**src/rtl/apb_uart_fifo.sv**
```systemverilog
// APB UART with TX/RX FIFOs, run-time baud divisor, loopback, sticky error flags and a level irq.
// Optional even parity bit on both directions: define UART_PARITY_EN.
module apb_uart_fifo #(
  parameter int DATAWIDTH  = 8,
  parameter int FIFO_DEPTH = 8,
  parameter int CLK_FREQ   = 100_000_000,
  parameter int BAUD_RESET = 115200
) (
  input  logic        PCLK,
  input  logic        PRESETn,
  input  logic [31:0] PADDR,
  input  logic        PSEL,
  input  logic        PENABLE,
  input  logic        PWRITE,
  input  logic [31:0] PWDATA,
  output logic [31:0] PRDATA,
  output logic        PREADY,
  input  logic        rx,
  output logic        tx,
  output logic        irq
);

  localparam int AW = $clog2(FIFO_DEPTH);
  localparam int BW = $clog2(DATAWIDTH);
  localparam logic [15:0]   BAUD_DEF = 16'(CLK_FREQ / BAUD_RESET - 1);
  localparam logic [BW-1:0] LAST_BIT = BW'(DATAWIDTH - 1);
  localparam logic [AW:0]   PTR_ZERO = {(AW+1){1'b0}};
  localparam logic [AW:0]   PTR_ONE  = {{AW{1'b0}}, 1'b1};

  typedef enum logic [2:0] {
    ST_IDLE   = 3'd0,
    ST_START  = 3'd1,
    ST_DATA   = 3'd2,
`ifdef UART_PARITY_EN
    ST_PARITY = 3'd3,
`endif
    ST_STOP   = 3'd4
  } uart_st_t;

`ifdef UART_PARITY_EN
  localparam uart_st_t ST_AFTER_DATA = ST_PARITY;
  function automatic logic even_parity(input logic [DATAWIDTH-1:0] d);
    even_parity = ^d;
  endfunction
`else
  localparam uart_st_t ST_AFTER_DATA = ST_STOP;
`endif

  logic [4:0]  addr_s;
  logic        wr_s, rd_setup_s, rd_acc_s, tx_rst_s, rx_rst_s, tx_wr_req_s;
  logic        tx_en_r, rx_en_r, loop_r, rx_ie_r, tx_ie_r;
  logic        ovr_r, ferr_r, perr_r, drop_r;
  logic [15:0] baud_r;
  logic [31:0] rdata_s;
  logic [DATAWIDTH-1:0] tx_mem_r [FIFO_DEPTH];
  logic [DATAWIDTH-1:0] rx_mem_r [FIFO_DEPTH];
  logic [AW:0] tx_wp_r, tx_rp_r, rx_wp_r, rx_rp_r;
  logic [DATAWIDTH-1:0] tx_head_s, rx_head_s;
  logic        tx_full_s, tx_empty_s, rx_full_s, rx_empty_s, tx_busy_s;
  logic        tx_push_s, tx_pop_s, tx_drop_s, rx_push_s, rx_pop_s, rx_ovr_s;
  uart_st_t    tx_st_r, rx_st_r;
  logic [15:0] tx_cnt_r, rx_cnt_r, rx_half_s;
  logic [16:0] baud_p1_s;
  logic [BW-1:0] tx_bit_r, rx_bit_r;
  logic [DATAWIDTH-1:0] tx_sh_r, rx_sh_r;
  logic        tx_r, tx_par_r, rx_push_r;
  logic        rx_in_s, rx_s1_r, rx_s2_r, rx_prev_r, rx_fall_s, rx_tick_s;
  logic        ferr_set_s, perr_set_s;
  logic        unused_s;

  assign PREADY = 1'b1;
  assign tx     = tx_r;
  assign unused_s = ^{PADDR[31:5], PWDATA[31:16], baud_p1_s[0]};

  // Bus decode, FIFO flags and handshakes between the FIFOs and the shifters
  always_comb begin
    addr_s      = PADDR[4:0];
    wr_s        = PSEL & PENABLE & PWRITE;
    rd_setup_s  = PSEL & ~PENABLE & ~PWRITE;
    rd_acc_s    = PSEL & PENABLE & ~PWRITE;
    tx_rst_s    = wr_s & (addr_s == 5'h00) & PWDATA[2];
    rx_rst_s    = wr_s & (addr_s == 5'h00) & PWDATA[3];
    tx_wr_req_s = wr_s & (addr_s == 5'h02);
    tx_full_s   = (tx_wp_r[AW] != tx_rp_r[AW]) & (tx_wp_r[AW-1:0] == tx_rp_r[AW-1:0]);
    tx_empty_s  = (tx_wp_r == tx_rp_r);
    rx_full_s   = (rx_wp_r[AW] != rx_rp_r[AW]) & (rx_wp_r[AW-1:0] == rx_rp_r[AW-1:0]);
    rx_empty_s  = (rx_wp_r == rx_rp_r);
    tx_head_s   = tx_mem_r[tx_rp_r[AW-1:0]];
    rx_head_s   = rx_mem_r[rx_rp_r[AW-1:0]];
    tx_busy_s   = (tx_st_r != ST_IDLE);
    tx_pop_s    = tx_en_r & ~tx_empty_s & ~tx_rst_s &
                  ((tx_st_r == ST_IDLE) | ((tx_st_r == ST_STOP) & (tx_cnt_r == 16'd0)));
    tx_push_s   = tx_wr_req_s & (~tx_full_s | tx_pop_s);
    tx_drop_s   = tx_wr_req_s & tx_full_s & ~tx_pop_s;
    rx_pop_s    = rd_acc_s & (addr_s == 5'h03) & ~rx_empty_s;
    rx_push_s   = rx_push_r & (~rx_full_s | rx_pop_s);
    rx_ovr_s    = rx_push_r & rx_full_s & ~rx_pop_s;
    baud_p1_s   = {1'b0, baud_r} + 17'd1;
    rx_half_s   = baud_p1_s[16:1] - 16'd1;
    rx_in_s     = loop_r ? tx_r : rx;
    rx_fall_s   = rx_prev_r & ~rx_s2_r;
    rx_tick_s   = (rx_cnt_r == 16'd0);
    ferr_set_s  = rx_en_r & (rx_st_r == ST_STOP) & rx_tick_s & ~rx_s2_r;
`ifdef UART_PARITY_EN
    perr_set_s  = rx_en_r & (rx_st_r == ST_PARITY) & rx_tick_s & (rx_s2_r != even_parity(rx_sh_r));
`else
    perr_set_s  = 1'b0;
`endif
  end

  // Register read mux, sampled into PRDATA during the read setup phase
  always_comb begin
    case (addr_s)
      5'h00:   rdata_s = {25'd0, tx_ie_r, rx_ie_r, loop_r, 2'b00, rx_en_r, tx_en_r};
      5'h01:   rdata_s = {23'd0, drop_r, perr_r, ferr_r, ovr_r, tx_busy_s,
                          rx_empty_s, rx_full_s, tx_empty_s, tx_full_s};
      5'h03:   rdata_s = rx_empty_s ? 32'h0000_0000 : 32'(rx_head_s);
      5'h04:   rdata_s = {16'h0000, baud_r};
      default: rdata_s = 32'h0000_0000;
    endcase
  end

  // Control, divisor and sticky flags; rx_rst clears every sticky flag
  always_ff @(posedge PCLK or negedge PRESETn) begin
    if (!PRESETn) begin
      {tx_en_r, rx_en_r, loop_r, rx_ie_r, tx_ie_r} <= 5'b00000;
      {ovr_r, ferr_r, perr_r, drop_r}              <= 4'b0000;
      baud_r <= BAUD_DEF;
    end else begin
      if (wr_s && (addr_s == 5'h00)) begin
        {tx_ie_r, rx_ie_r, loop_r} <= PWDATA[6:4];
        {rx_en_r, tx_en_r}         <= PWDATA[1:0];
      end
      if (wr_s && (addr_s == 5'h04)) begin
        baud_r <= (PWDATA[15:0] < 16'd3) ? 16'd3 : PWDATA[15:0];
      end
      if (rx_rst_s) begin
        {ovr_r, ferr_r, perr_r, drop_r} <= 4'b0000;
      end else begin
        if (rx_ovr_s)   ovr_r  <= 1'b1;
        if (ferr_set_s) ferr_r <= 1'b1;
        if (perr_set_s) perr_r <= 1'b1;
        if (tx_drop_s)  drop_r <= 1'b1;
      end
    end
  end

  // FIFO pointers; a flush wins over any push or pop in the same cycle
  always_ff @(posedge PCLK or negedge PRESETn) begin
    if (!PRESETn) begin
      {tx_wp_r, tx_rp_r, rx_wp_r, rx_rp_r} <= {4{PTR_ZERO}};
    end else begin
      if (tx_rst_s) begin
        tx_wp_r <= PTR_ZERO;
        tx_rp_r <= PTR_ZERO;
      end else begin
        if (tx_push_s) tx_wp_r <= tx_wp_r + PTR_ONE;
        if (tx_pop_s)  tx_rp_r <= tx_rp_r + PTR_ONE;
      end
      if (rx_rst_s) begin
        rx_wp_r <= PTR_ZERO;
        rx_rp_r <= PTR_ZERO;
      end else begin
        if (rx_push_s) rx_wp_r <= rx_wp_r + PTR_ONE;
        if (rx_pop_s)  rx_rp_r <= rx_rp_r + PTR_ONE;
      end
    end
  end

  // FIFO storage
  always_ff @(posedge PCLK) begin
    if (tx_push_s) tx_mem_r[tx_wp_r[AW-1:0]] <= PWDATA[DATAWIDTH-1:0];
    if (rx_push_s) rx_mem_r[rx_wp_r[AW-1:0]] <= rx_sh_r;
  end

  // Registered read data and interrupt
  always_ff @(posedge PCLK or negedge PRESETn) begin
    if (!PRESETn) begin
      PRDATA <= 32'h0000_0000;
      irq    <= 1'b0;
    end else begin
      if (rd_setup_s) PRDATA <= rdata_s;
      irq <= (rx_ie_r & ~rx_empty_s) | (tx_ie_r & tx_empty_s & ~tx_busy_s);
    end
  end

  // TX shifter; tx_r shows the bit of the state held during the previous cycle
  always_ff @(posedge PCLK or negedge PRESETn) begin
    if (!PRESETn) begin
      tx_st_r <= ST_IDLE;  tx_cnt_r <= 16'd0;  tx_bit_r <= {BW{1'b0}};
      tx_sh_r <= {DATAWIDTH{1'b0}};  tx_r <= 1'b1;  tx_par_r <= 1'b0;
    end else if (tx_rst_s) begin
      tx_st_r <= ST_IDLE;
      tx_r    <= 1'b1;
    end else begin
      case (tx_st_r)
        ST_IDLE: tx_r <= 1'b1;
        ST_START: tx_r <= 1'b0;
        ST_DATA: tx_r <= tx_sh_r[0];
`ifdef UART_PARITY_EN
        ST_PARITY: tx_r <= tx_par_r;
`endif
        ST_STOP: tx_r <= 1'b1;
        default: tx_r <= 1'b1;
      endcase
      if (tx_pop_s) begin
        tx_sh_r  <= tx_head_s;
        tx_cnt_r <= baud_r;
`ifdef UART_PARITY_EN
        tx_par_r <= even_parity(tx_head_s);
`endif
        tx_st_r  <= ST_START;
      end else if (tx_st_r == ST_IDLE) begin
        tx_st_r <= ST_IDLE;
      end else if (tx_cnt_r != 16'd0) begin
        tx_cnt_r <= tx_cnt_r - 16'd1;
      end else begin
        tx_cnt_r <= baud_r;
        case (tx_st_r)
          ST_START: begin
            tx_bit_r <= {BW{1'b0}};
            tx_st_r  <= ST_DATA;
          end
          ST_DATA: begin
            tx_sh_r <= {1'b0, tx_sh_r[DATAWIDTH-1:1]};
            if (tx_bit_r == LAST_BIT) tx_st_r <= ST_AFTER_DATA;
            else tx_bit_r <= tx_bit_r + {{(BW-1){1'b0}}, 1'b1};
          end
`ifdef UART_PARITY_EN
          ST_PARITY: tx_st_r <= ST_STOP;
`endif
          default: tx_st_r <= ST_IDLE;
        endcase
      end
    end
  end

  // RX synchroniser and edge history
  always_ff @(posedge PCLK or negedge PRESETn) begin
    if (!PRESETn) begin
      {rx_s1_r, rx_s2_r, rx_prev_r} <= 3'b111;
    end else begin
      {rx_s1_r, rx_s2_r, rx_prev_r} <= {rx_in_s, rx_s1_r, rx_s2_r};
    end
  end

  // RX shifter: mid-bit sampling, push requested one cycle after the stop sample
  always_ff @(posedge PCLK or negedge PRESETn) begin
    if (!PRESETn) begin
      rx_st_r <= ST_IDLE;  rx_cnt_r <= 16'd0;  rx_bit_r <= {BW{1'b0}};
      rx_sh_r <= {DATAWIDTH{1'b0}};  rx_push_r <= 1'b0;
    end else if (rx_rst_s || !rx_en_r) begin
      rx_st_r   <= ST_IDLE;
      rx_push_r <= 1'b0;
    end else begin
      rx_push_r <= 1'b0;
      if (rx_st_r == ST_IDLE) begin
        if (rx_fall_s) begin
          rx_cnt_r <= rx_half_s;
          rx_st_r  <= ST_START;
        end
      end else if (!rx_tick_s) begin
        rx_cnt_r <= rx_cnt_r - 16'd1;
      end else begin
        rx_cnt_r <= baud_r;
        case (rx_st_r)
          ST_START: begin
            rx_bit_r <= {BW{1'b0}};
            rx_st_r  <= rx_s2_r ? ST_IDLE : ST_DATA;
          end
          ST_DATA: begin
            rx_sh_r <= {rx_s2_r, rx_sh_r[DATAWIDTH-1:1]};
            if (rx_bit_r == LAST_BIT) rx_st_r <= ST_AFTER_DATA;
            else rx_bit_r <= rx_bit_r + {{(BW-1){1'b0}}, 1'b1};
          end
`ifdef UART_PARITY_EN
          ST_PARITY: rx_st_r <= ST_STOP;
`endif
          ST_STOP: begin
            rx_push_r <= 1'b1;
            rx_st_r   <= ST_IDLE;
          end
          default: rx_st_r <= ST_IDLE;
        endcase
      end
    end
  end

endmodule

```
**config.mk**
```make
export PLATFORM = asap7
export DESIGN_NAME = apb_uart_fifo
export DESIGN_NICKNAME = d
export VERILOG_FILES = /design/src/rtl/apb_uart_fifo.sv
export SDC_FILE = /design/constraint.sdc
export NUM_CORES = 1
export LEC_CHECK = 0
export ABC_AREA = 1
export BUFFER_PORTS_ARGS = -buffer_cell BUFx2_ASAP7_75t_R
export CAP_MARGIN = 20
export CELL_PAD_IN_SITES_DETAIL_PLACEMENT = 1
export CELL_PAD_IN_SITES_GLOBAL_PLACEMENT = 2
export CORE_MARGIN = 1.5
export CORE_UTILIZATION = 30
export CORNER = BC
export DETAILED_ROUTE_END_ITERATION = 8
export HOLD_SLACK_MARGIN = 6.0
export MAX_ROUTING_LAYER = M5
export PLACE_DENSITY = 0.73
export SLEW_MARGIN = 20
export SYNTH_ARGS = -nofsm -noshare
export SYNTH_HDL_FRONTEND = slang
export SYNTH_SLANG_ARGS = --single-unit
```
**constraint.sdc**
```tcl
# times in ps, capacitances in fF
create_clock -name PCLK -period 570 [get_ports PCLK]
set_input_delay 171 -clock PCLK [delete_from_list [all_inputs] [get_ports PCLK]]
set_output_delay 171 -clock PCLK [all_outputs]
set_load 2 [all_outputs]
```
== Yosys cells after proc, flatten, opt, wreduce, memory -nomap -nowiden ==
Memories as Yosys holds them, arrays and structs flattened.
Index checks and enable logic that the tools add are counted.

* Bits in registers: 139
* Bits in latches: 0
* Memory bits (writable): 128
* Memory bits (read-only): 0
* Bits of input ports: 70
* Output and inout bits: 35
* Word-level logic and storage cells: 204
* Memories: 2

* Add/subtract/negate cells: 10
* Multipliers: 0
* Divide/modulo/power cells: 0
* Order comparisons: 1
* Equal/unequal tests: 27
* Shifts and indexed selects: 0
* Multiplexer cells: 56
* Bitwise operators: 49
* Reductions and logical operators: 30

{| class="wikitable"
|+ Memory list
! memory !! depth !! width !! read ports !! clocked after memory_dff !! write ports !! RTL line !! text
|-
| rx_mem_r || 8 || 8 || 1 || 0 || 1 || 56 || <nowiki>logic [DATAWIDTH-1:0] rx_mem_r [FIFO_DEPTH];</nowiki>
|-
| tx_mem_r || 8 || 8 || 1 || 0 || 1 || 55 || <nowiki>logic [DATAWIDTH-1:0] tx_mem_r [FIFO_DEPTH];</nowiki>
|}

{| class="wikitable"
|+ Operators with widths
! kind !! number
|-
| 16-bit two-way mux || 7
|-
| 16-bit case mux with 4 select lines || 1
|-
| 16-bit by 1-bit subtractor with 16-bit output (second input constant) || 3
|-
| 8-bit two-way mux || 5
|-
| 3-bit two-way mux || 12
|-
| 16-bit logical NOT || 2
|-
| 4-bit two-way mux || 8
|-
| 1-bit AND || 30
|-
| 3-bit case mux with 2 select lines || 4
|-
| 2-bit nonzero test || 10
|-
| 16-bit by 1-bit adder with 17-bit output (second input constant) || 1
|-
| 1-bit two-way mux || 17
|-
| 4-bit by 1-bit adder with 4-bit output (second input constant) || 4
|-
| 16-bit by 2-bit less-than comparator with 1-bit output (second input constant) || 1
|-
| 16-bit nonzero test || 1
|-
| 1-bit NOT || 15
|-
| 3-bit == test (second input constant) || 4
|-
| 5-bit by 2-bit == test with 1-bit output (second input constant) || 2
|-
| 2-bit != test (second input constant) || 5
|-
| 4-bit == test || 2
|-
| 4-bit != test (second input constant) || 2
|-
| 4-bit AND reduction || 2
|-
| 3-bit by 1-bit adder with 3-bit output (second input constant) || 2
|-
| 3-bit by 1-bit == test with 1-bit output (second input constant) || 2
|-
| 20 further kinds || 31
|}

== Depth between registers and ports, before layout ==
Gate-level depths: netlist of the first run.

* Depth in word-level cells: 11
* Depth in mapped cells: 13

== Worst setup path after synthesis of the first run ==
No wires, ideal clock.

* Path kind: in2reg
* From: in PWDATA[2]
* To: mem tx_mem_r[1][2]
* Setup time: 15.4 ps
* Arrival: 367.3 ps
* Required time: 554.6 ps
* Path slack: 187.3 ps
* Cell stages on the path: 10
* Path buffers: 2
* Cells stage by stage: BUFx4f INVx1 NOR2x2 NOR2x2 AOI21x1 NOR3x2 INVx6 BUFx12f OAI21x1 NAND2x2

* Longest elaborated chain between the ends: 8

{| class="wikitable"
|+ RTL lines
! what !! RTL line !! text
|-
| start, declared || 15 || <nowiki>input logic [31:0] PWDATA,</nowiki>
|-
| 1-bit AND || 81 || <nowiki>tx_rst_s = wr_s & (addr_s == 5'h00) & PWDATA[2];</nowiki>
|-
| 1-bit NOT (no source line) || - ||
|-
| 1-bit AND (2 in series) || 91 || <nowiki>tx_pop_s = tx_en_r & ~tx_empty_s & ~tx_rst_s &</nowiki>
|-
| 1-bit OR || 93 || <nowiki>tx_push_s = tx_wr_req_s & (~tx_full_s | tx_pop_s);</nowiki>
|-
| 1-bit AND || 93 ||
|-
| 1-bit two-way mux || 172 || <nowiki>if (tx_push_s) tx_mem_r[tx_wp_r[AW-1:0]] <= PWDATA[DATAWIDTH-1:0];</nowiki>
|-
| 1-bit two-way mux (implied by the code) || 172 ||
|-
| end, declared || 55 ||
|}

Parallel ways exist; a longest one is shown, timed or not.

== Worst setup path after layout of the first run ==
* From: in PADDR[4]
* To: reg tx_st_r[2]

* Longest elaborated chain between the ends: 8
* Elaborated cells between the ends (all ways): 11
* Those cells by class: 2 x eq/ne; 2 x mux; 5 x bitwise; 2 x reduce/logical

{| class="wikitable"
|+ RTL lines
! what !! RTL line !! text
|-
| start, declared || 11 || <nowiki>input logic [31:0] PADDR,</nowiki>
|-
| 5-bit logical NOT (*) || 81 ||
|-
| 1-bit AND (*) (2 in series) || 81 ||
|-
| 1-bit NOT (no source line) || - ||
|-
| 1-bit AND (2 in series) || 91 ||
|-
| 5-bit != test (no source line), or another cell as far along || - ||
|-
| 2-bit AND reduction (no source line) / 3-bit two-way mux (equally long branches) || - ||
|-
| end signal, assigned || 190 || <nowiki>tx_st_r <= ST_IDLE; tx_cnt_r <= 16'd0; tx_bit_r <= {BW{1'b0}};</nowiki>
|-
| end signal, assigned || 193 || <nowiki>tx_st_r <= ST_IDLE;</nowiki>
|-
| end signal, assigned || 212 || <nowiki>tx_st_r <= ST_START;</nowiki>
|-
| end, declared || 61 || <nowiki>uart_st_t tx_st_r, rx_st_r;</nowiki>
|}

Mark *: on every way between the ends. The rest lies on a longest branch, timed or not.
A chain may end at the register's enable or synchronous reset.

==> impl_results.md, run 1 <==
- Nets: roughly 1900
- Port Buf Inserts: 44
- Post-synthesis adder-cell area fraction: 0
- Placed wire-length estimate: ~3.7 mm
- Crit path DAT: about 460 ps
- Final Util: 0.323
- Most used DFF post-synth: DFFHQNx1
- Fin crit share: 0.713
- Netlist area before placement: between 200 and 250 sq um
- Wirelength per Cell: 2.51 microns
- Final ANT Viol Nets: 0
- Total GRT Usage: 0.0889
- Async SR Flop Fraction: 0.488
- Core footprint: between 700 and 800 sq um
- Setup Buffers After CTS: 0
- Peak supply drop: around 4.0 mV
- Relative slew slack: 0.275
- RSZ-0062 raised after global routing: no
- Final setup viols: 0
- Vias in the first global route: around 14000
- R2r endpoint: rx_mem_r[0][7]$_DFFE_PP_
- Multi-input logic area: about 120 sq um
- Total Power: 0.00164 W
- Slew @ Worst Pin: roughly 230 ps
- Full die area: approximately 900 sq um
- DRT Pass-1 Iters: 4
- R2r startpoint: rx_rp_r[1]$_DFFE_PN0P_
- I/O pin cnt: ~110
- Crit Path Class: in -> reg
- Hold worst-path end: rx_s2_r$_DFF_PN1_
- Fraction of the mapped netlist area in simple logic gates: 0.235
- Yosys reg bits: between 200 and 300
- DRC: 0
- Chip width: just over 30 microns
- Share of cells above drive strength 1: 0.133
- Sequential fraction of the synthesis area: 0.377
- Slew Viols, Final: 0
- Main combinational cell family by area after synthesis: compound AO/OA/AOI/OAI gates
- R2R setup slack: 192 ps
- DR vias/cell: between 7 and 8
- Setup TNS: 0 ps
- CTS Sinks: 250
- Min cycle time layout: just over 400 ps
- Reg2reg path depth: 8
- Unique masters post-synth: 45
- Leakage Power: 142 nW
- DRC marker count from the first detailed-route iteration: 300
- Largest net degree at the start of global routing: between 60 and 70
- Warnings, synthesis: 1
- Hold path start: rx_s1_r$_DFF_PN1_
- Post-Syn Area per Cell: approximately 0.13 sq um
- Fillers: 4062
- Fmax: about 2.5 GHz
- Grt total ovfl: 0
- Min-Delay Path Class: reg -> reg
- CTS Buf Count: 16
- Worst endpoint required time: 619 ps
- Clock-pin slew on the worst setup and hold paths: between 10 and 15 ps
- Most common cell after layout, fill and taps aside: AO21x1
- RePlAce Congestion: around 0.60
- Startpoint types: input port
- Routed wire length: around 5.2 mm
- CTS Hold Bufs: 0
- Pwr dens: between 6000 and 7000 mW/mm^2
- CP max FO: 13
- Area growth from synthesis to layout: 6.78%
- MaxCap Viol Count: 0
- Die Y-Extent: approximately 30 microns
- Root Buffer: BUFx8
- Complex-gate fraction of the synthesized area: 0.275
- Clk buf depth: 3
- H-Tree Depth: 1
- Worst setup EP type: flip-flop
- Most frequent cells in the layout: AO21x1 (283), INVx1 (211), OAI21x1 (194)
- WHS Path Cells: 1
- Via count: 14600
- First-pass GRT wire length: slightly below 8 mm
- Initial Util: 0.303
- Row cnt: 100
- Worst-skew pair later-pin latency: around 66 ps
- Antenna Cells: 0
- Status: finished, final reports clean
- # resized after CTS: 0
- Clock Skew: between 7 and 8 ps
- Post-synthesis xor/xnor area fraction: 0.0269
- Fin. Hold Viols: 0
- Mapped Cells: approximately 1700
- FF/Latch Area: 83.6 sq um
- CTS tree: done
[cell usage after synthesis, types with 3 or more instances]
cell type / count / area, sq um
NAND2x2: 18 / 2.62
DFFASRHQNx1: 122 / 46.2
AO21x1: 283 / 24.8
BUFx3: 15 / 1.31
XOR2x2: 24 / 3.85
AO32x1: 4 / 0.467
NOR3x1: 9 / 1.44
BUFx6f: 3 / 0.437
INVx1: 211 / 9.23
OA22x2: 3 / 0.437
INVx2: 5 / 0.292
AOI22x1: 21 / 3.06
NAND2x1: 165 / 14.4
AND4x1: 5 / 0.510
OA211x2: 5 / 0.583
OAI21x1: 194 / 22.6
NOR2x2: 11 / 1.60
AOI21x1: 46 / 5.37
XNOR2x2: 12 / 1.92
OA21x2: 23 / 2.35
AND3x1: 48 / 4.20
BUFx2: 96 / 7.00
DFFHQNx1: 128 / 37.3
AND2x2: 40 / 3.50
NOR2x1: 108 / 9.45
NAND3x1: 69 / 11.1
OR4x1: 11 / 1.12
OR2x2: 7 / 0.612
AOI211x1: 3 / 0.525
[routing by layer]
metal | GRT usage | routed length, microns | up-vias
M1 | - | - | 5658
M2 | 0.159 | 2180 | 8499
M3 | 0.151 | 2720 | 399
M4 | 0.00753 | 171 | 73
M5 | 0.0113 | 128 | 0
M6 | - | 0 | 0
M7 | - | 0 | -
[layout make-up]
| class | instances | share of cell area |
|---|---|---|
| clock inverters | 5 | 0.00271 |
| well taps | 251 | 0.0310 |
| repair buffers | 59 | 0.0194 |
| inverters | 218 | 0.0411 |
| flip-flops and latches | 250 | 0.353 |
| clock buffers | 22 | 0.0242 |
| tie cells | 139 | 0.0257 |
| multi-input cells | 1124 | 0.503 |
[sequential cells by signal, indices dropped and copies added (netlist names), 3 cells and up]
name	cells
baud_r	16
rx_rp_r	4
rx_bit_r	3
rx_st_r	3
tx_sh_r	8
tx_st_r	3
tx_bit_r	3
tx_rp_r	4
rx_sh_r	8
tx_cnt_r	16
tx_wp_r	4
PRDATA	16
rx_wp_r	4
rx_cnt_r	16
rx_mem_r	64
tx_mem_r	64
[through the flow]
step | area [sq um] | std cells | worst slack [ps] | hold slack, ps
6_report | 236 | 2068 | 164 | 27.7
3_3_place_gp | 230 | 2041 | 99.0 | 31.0
3_5_place_dp | 230 | 2041 | 98.0 | 31.4
5_1_grt | 236 | 2068 | 154 | 28.6
2_1_floorplan | 227 | 1848 | 187 | 30.8
4_1_cts | 236 | 2068 | 166 | 27.3
[critical path, stage by stage]
cell and delay [ps]:
BUFx2 15, NOR2x2 11, INVx2 9, NOR2x2 10, NAND2x2 19, NOR2x2 29, NOR2x2 16, NAND2x1 31
BUFx3 34, INVx1 47, OR4x1 42, NAND2x1 11
[where the power goes]
part	leakage, nW	internal [W]	switching, W	total, W
registers	32.9	0.000670	0.0000608	0.000731
clock network	5.91	0.000282	0.000251	0.000533
logic	103	0.000168	0.000212	0.000380
total	142	0.00112	0.000524	0.00164
[worst max-delay path by stage]
stage          startpoint                  endpoint  slack [ps]  depth (start not counted)
2_1_floorplan   PWDATA[2]  tx_mem_r[1][2]$_DFFE_PP_         187                         10
3_3_place_gp     PADDR[4]    tx_st_r[1]$_DFFE_PN0P_          99                         12
3_5_place_dp     PADDR[4]    tx_st_r[2]$_DFFE_PN0P_          98                         12
4_1_cts          PADDR[4]    tx_st_r[2]$_DFFE_PN0P_         166                         12
5_1_grt          PADDR[4]    tx_st_r[2]$_DFFE_PN0P_         154                         12
6_report         PADDR[4]    tx_st_r[2]$_DFFE_PN0P_         164                         12
[cells by family (layout without fill, tap and decap cells)]
logic type      Yosys count  count (layout)
other cells               2             139
simple gates            501             501
buf+inv                 335             304
compound gates          586             586
xor+xnor                 37              37
flops                   250             250
(Power assumes the default switching activity.)
==> inputs of run 2 (changes only) <==
PLACE_DENSITY = 0.75   (was 0.73)
clock period = 340 ps   (was 570 ps; I/O delays follow)
==> impl_results.md, run 2 (synthesis gave the netlist of run 1 again) <==
- Setup Buffers After CTS: 0 (unchanged)
- Worst-skew pair later-pin latency: 66 ps (about the same)
- Largest net degree at the start of global routing: 44 (-30%)
- Slowest CP cell: DFFASRHQNx1
- CTS Buf Count: 16 (unchanged)
- Vias in the first global route: 14500 (+4.6%)
- Fmax: between 3 and 4 GHz
- Full die area: 910 sq um (unchanged)
- Nets: 1930 (+2.8%)
- Crit Path Class: reg -> reg
- CTS Sinks: 250 (unchanged)
- Multi-input logic area: 119 sq um (unchanged)
- CTS tree: done
- Relative slew slack: 0.518 (+0.243)
- Die Y-Extent: 30.2 microns (unchanged)
- Chip width: 30.2 microns (unchanged)
- Pwr dens: 11700 mW/mm^2 (+69%)
- DRC marker count from the first detailed-route iteration: 243 (-19%)
- Fin. Hold Viols: 0 (unchanged)
- Placed wire-length estimate: 3.93 mm (+5.7%)
- H-Tree Depth: 1 (unchanged)
- Most common cell after layout, fill and taps aside: AO21x1
- Clock-pin slew on the worst setup and hold paths: 14 ps (about the same)
- Top delay family on crit path: simple AND/OR/NAND/NOR gates
- Area growth from synthesis to layout: 9.26%
- Slew Viols, Final: 0 (unchanged)
- First-pass GRT wire length: 8.09 mm (+2.1%)
- Min cycle time layout: ~290 ps
- Slew @ Worst Pin: 154 ps (-77.9 ps)
- I/O pin cnt: 105 (unchanged)
- Crit path capture: rx_mem_r[4][7]$_DFFE_PP_
- Routed wire length: 5.26 mm (+1.2%)
- R2r endpoint: rx_mem_r[4][7]$_DFFE_PP_
- Via count: 14800 (+1.3%)
- CP peak stage delay: 67 ps (+20 ps)
- Row cnt: 100 (unchanged)
- Worst path cell trace: XOR2x2 > OR3x1 > AOI211x1 > NOR2x1 > AND2x2 > NAND2x1 > NAND2x1 > OAI21x1
- Most frequent cells in the layout: AO21x1 (283), INVx1 (212), OAI21x1 (194)
- Worst endpoint required time: 391 ps (-228 ps)
- CP max FO: 11 (-2)
- # resized after CTS: 0 (unchanged)
- Share of cells above drive strength 1: 0.157 (+0.0240)
- Final setup viols: 0 (unchanged)
- Antenna Cells: 0 (unchanged)
- Fillers: 4123 (+1.5%)
- Port Buf Inserts: 44 (unchanged)
- Peak supply drop: 5.49 mV (+39%)
- Leakage Power: 150 nW (+5.3%)
- Clk buf depth: 3 (unchanged)
- Grt M3 use: 0.152 (+0.00169)
- Crit path DAT: 343 ps (-112 ps)
- CTS Hold Bufs: 0 (unchanged)
- Setup TNS: 0 ps (unchanged)
- Fin crit share: 0.857
- RePlAce Congestion: 0.604 (+0.58%)
- Final ANT Viol Nets: 0 (unchanged)
- Reg2reg path depth: 8 (unchanged)
- Core footprint: 732 sq um (unchanged)
- Status: finished, final reports clean
- Wirelength per Cell: 2.48 microns (-1.4%)
- Root Buffer: BUFx8
- Clock Skew: 7.65 ps (+0.551 ps)
- MaxCap Viol Count: 0 (unchanged)
- Min-Delay Path Class: reg -> reg
- Dpl cells: 2093 (+2.5%)
- Startpoint types: flip-flop
- Final cell count without fillers: 2121 (+2.6%)
- DR vias/cell: 6.98 (-1.3%)
- Total GRT Usage: 0.0905 (+0.00163)
- M4 GRT Util: 0.00825 (+0.000719)
- Crit path from: rx_rp_r[2]$_DFFE_PN0P_
- DRT Pass-1 Iters: 4 (unchanged)
- FF/Latch Area: 83.6 sq um (unchanged)
- Initial Util: 0.303 (unchanged)
- Crit path depth: 8 (-4)
- Most frequent CP cell: NAND2x1
- GR peak layer: M2
- Worst Path Buf+Inv: 0 (-4)
- Worst setup EP type: flip-flop
- RSZ-0062 raised after global routing: no
- R2R setup slack: 48 ps (-143 ps)
- R2r startpoint: rx_rp_r[2]$_DFFE_PN0P_
- Grt total ovfl: 0 (unchanged)
- M2 Use GR: 0.162 (+0.00234)
- DRC: 0 (unchanged)
-- run 2: cell count changes in the layout (fill, tap and decap cells not counted), sizes merged --
| cell | previous run | this run |
|---|---|---|
| BUF | 81 | 136 |
| CKINVDC | 1 | 0 |
| INV | 222 | 221 |
-- run 2: per-stage QoR --
step | util | worst slack [ps] | hold WS, ps | total power [W] | instance area [sq um]
2_1_floorplan | - | 26.3 | 30.8 | 0.00182 | 227
3_3_place_gp | 0.321 | 4.36 | 31.1 | 0.00190 | 235
3_5_place_dp | 0.321 | 4.74 | 31.5 | 0.00191 | 235
4_1_cts | 0.331 | 50.7 | 31.8 | 0.00286 | 242
5_1_grt | 0.331 | 39.7 | 32.0 | 0.00292 | 242
6_report | 0.331 | 48.5 | 33.3 | 0.00284 | 242
-- run 2: final cells by class --
type                    instances  area share
well taps                     251      0.0303
repair buffers                111      0.0397
tie cells                     139      0.0251
flip-flops and latches        250       0.345
inverters                     218      0.0401
clock inverters                 3    0.000783
multi-input cells            1124       0.491
clock buffers                  25      0.0274
-- run 2: worst register-to-register path: cells and delay by family, from the launching register on --
| kind | cells | stage delay [ps] |
|---|---|---|
| compound gates | 2 | 28 |
| simple gates | 5 | 151 |
| flops | 1 | 67 |
| xor+xnor | 1 | 34 |
-- run 2: worst min path at each step --
stage / from / endpoint / slack (ps) / depth (start not counted)
2_1_floorplan: rx_s1_r$_DFF_PN1_ / rx_s2_r$_DFF_PN1_ / 31 / 1
3_3_place_gp: rx_s1_r$_DFF_PN1_ / rx_s2_r$_DFF_PN1_ / 31 / 1
3_5_place_dp: rx_s1_r$_DFF_PN1_ / rx_s2_r$_DFF_PN1_ / 31 / 1
4_1_cts: rx_s1_r$_DFF_PN1_ / rx_s2_r$_DFF_PN1_ / 32 / 1
5_1_grt: rx_s1_r$_DFF_PN1_ / rx_s2_r$_DFF_PN1_ / 32 / 1
6_report: rx_s1_r$_DFF_PN1_ / rx_s2_r$_DFF_PN1_ / 33 / 1
-- run 2: report_power, final --
group	switching, W	total, W	internal, W
combinational	0.000372	0.000663	0.000291
sequential	0.0000911	0.00121	0.00112
clock	0.000417	0.000964	0.000547
total	0.000881	0.00284	0.00196
-- run 2: layer usage --
metal,part of all wire,routed length (microns)
M7,0,0
M4,0.041,217
M3,0.52,2750
M6,0,0
M5,0.027,142
M2,0.41,2160
==> inputs of run 3 (changes only) <==
GPL_TIMING_DRIVEN = 0   (was unset)
PLACE_DENSITY = unset   (was 0.75)
PLACE_DENSITY_LB_ADDON = 0.1   (was unset)
REMOVE_ABC_BUFFERS = 1   (was unset)
==> impl_results.md, run 3 (synthesis gave the netlist of run 1 again) <==
- Most frequent cells in the layout: AO21x1 (283), INVx1 (208), OAI21x1 (194)
- Startpoint types: input port
- Core footprint: 732 sq um (unchanged)
- Fillers: 4110 (-0.32%)
- Antenna Cells: 0 (unchanged)
- Fin. Hold Viols: 0 (unchanged)
- Full die area: 910 sq um (unchanged)
- Nets: 1887 (-2.2%)
- Wirelength per Cell: 2.71 microns (+9.3%)
- Grt total ovfl: 0 (unchanged)
- Peak supply drop: 8.29 mV (+51%)
- RSZ-0062 raised after global routing: no
- MaxCap Viol Count: 0 (unchanged)
- Multi-input logic area: 120 sq um (+0.82%)
- Min cycle time layout: 329 ps (+37.3 ps)
- Port Buf Inserts: 44 (unchanged)
- Total GRT Usage: 0.0968 (+0.00634)
- Worst setup EP type: flip-flop
- Chip width: 30.2 microns (unchanged)
- FF/Latch Area: 83.6 sq um (unchanged)
- DR vias/cell: 7.04 (+0.73%)
- Clock Skew: 7.45 ps (-0.192 ps)
- Largest net degree at the start of global routing: 57 (+30%)
- Most common cell after layout, fill and taps aside: AO21x1
- DRC marker count from the first detailed-route iteration: 225 (-7.4%)
- Final Util: 0.327 (-0.00396)
- Placed wire-length estimate: 3.91 mm (-0.58%)
- CTS Buf Count: 17 (+1)
- Final worst setup slack: 11.2 ps (-37.3 ps)
- Share of cells above drive strength 1: 0.143 (-0.0134)
- Relative slew slack: 0.324 (-0.195)
- CTS Sinks: 250 (unchanged)
- Initial Util: 0.303 (unchanged)
- Root Buffer: BUFx8
- CP max FO: 11 (unchanged)
- Final ANT Viol Nets: 0 (unchanged)
- Area growth from synthesis to layout: 7.95%
- Worst-skew pair later-pin latency: 70 ps (+4 ps)
- DRC: 0 (unchanged)
- Via count: 14600 (-1.3%)
- I/O pin cnt: 105 (unchanged)
- Leakage Power: 146 nW (-2.5%)
- H-Tree Depth: 1 (unchanged)
- Status: finished, final reports clean
- Vias in the first global route: 13900 (-4.1%)
- CTS tree: done
- Fmax: 3.04 GHz (-11%)
- Die Y-Extent: 30.2 microns (unchanged)
- Dpl cell area: 230 sq um (-2.3%)
- Pwr dens: 11700 mW/mm^2 (-0.22%)
- Min-Delay Path Class: reg -> reg
- Pre-CTS WS: -189 ps (-194 ps)
- DRT Pass-1 Iters: 4 (unchanged)
- Design Area, Final: 239 sq um (-1.2%)
- Setup TNS: 0 ps (unchanged)
- Slew Viols, Final: 0 (unchanged)
- First-pass GRT wire length: 8.44 mm (+4.3%)
- Routed wire length: 5.64 mm (+7.1%)
- Clk buf depth: 3 (unchanged)
- Clock-pin slew on the worst setup and hold paths: 14 ps (about the same)
- Row cnt: 100 (unchanged)
- Fin crit share: 0.967 (+0.110)
- RePlAce Congestion: 0.597 (-1.2%)
- Final setup viols: 0 (unchanged)
- Slew @ Worst Pin: 216 ps (+62.2 ps)
- Worst endpoint required time: 395 ps (+4 ps)
- Crit Path Class: in -> reg
- Crit path DAT: 384 ps (+41 ps)
## run 3: changes by cell type in the layout (fill, tap and decap cells not counted), sizes merged
cell	change
INV	+8
NAND2	+1
NOR3	+1
BUF	-52
## run 3: cell type report
| cell class | instances | area share |
|---|---|---|
| Tie cell | 139 | 0.0254 |
| Sequential cell | 250 | 0.350 |
| Clock inverter | 11 | 0.00427 |
| Clock buffer | 19 | 0.0227 |
| Multi-Input combinational cell | 1126 | 0.501 |
| Tap cell | 251 | 0.0306 |
| Timing Repair Buffer | 65 | 0.0253 |
| Inverter | 218 | 0.0409 |
## run 3: stage by stage
step / power, W / hold slack (ps) / instances
floorplan: 0.00178 / 30.8 / 1731
global placement: 0.00190 / 31.2 / 2026
detailed placement: 0.00190 / 31.3 / 2030
CTS: 0.00283 / 28.0 / 2078
global route: 0.00289 / 27.2 / 2079
finish: 0.00280 / 28.3 / 2079
## run 3: final timing paths
path	cells after the start	slack (ps)	to	from
max	12	11	tx_mem_r[3][5]$_DFFE_PP_	PADDR[4]
min	1	28	rx_s2_r$_DFF_PN1_	rx_s1_r$_DFF_PN1_
max reg2reg	8	17	rx_mem_r[3][1]$_DFFE_PP_	rx_rp_r[2]$_DFFE_PN0P_
min reg2reg	1	28	rx_s2_r$_DFF_PN1_	rx_s1_r$_DFF_PN1_
max in group asynchronous	2	178	tx$_DFF_PN1_	PRESETn
min in group asynchronous	1	39	rx_sh_r[3]$_DFFE_PN0P_	PRESETn
## run 3: layer usage
layer	GRT usage	routed length, microns	vias to the layer above
M7	-	0	-
M1	-	-	5679
M2	0.187	2570	8504
M6	-	0	0
M5	0.00866	95	0
M4	0.00973	179	62
M3	0.155	2790	383
## run 3: where the power goes
group / switching [W] / internal (W) / total, W
Sequential: 0.000100 / 0.00112 / 0.00122
Combinational: 0.000361 / 0.000286 / 0.000647
Clock: 0.000460 / 0.000471 / 0.000932
## run 3: critical path: stages
cell     delay (ps)
BUFx2            16
NOR2x2           11
INVx2             9
NOR2x2           10
NAND2x2          19
NOR2x2           30
NOR2x2           19
AOI21x1          47
NOR3x2           50
INVx2            35
OAI21x1          12
NAND2x1          11
## run 3: timing repair
| action | 4_1_cts | 5_1_grt |
|---|---|---|
| gates resized for setup | 14 | 1 |
| hold buffers | 0 | 0 |
| hold endpoints to repair | 0 | 0 |
| setup buffers | 16 | 1 |
| pin swaps | 5 | 1 |
| setup endpoints to repair | 162 | 9 |
| cloned | 2 | 0 |
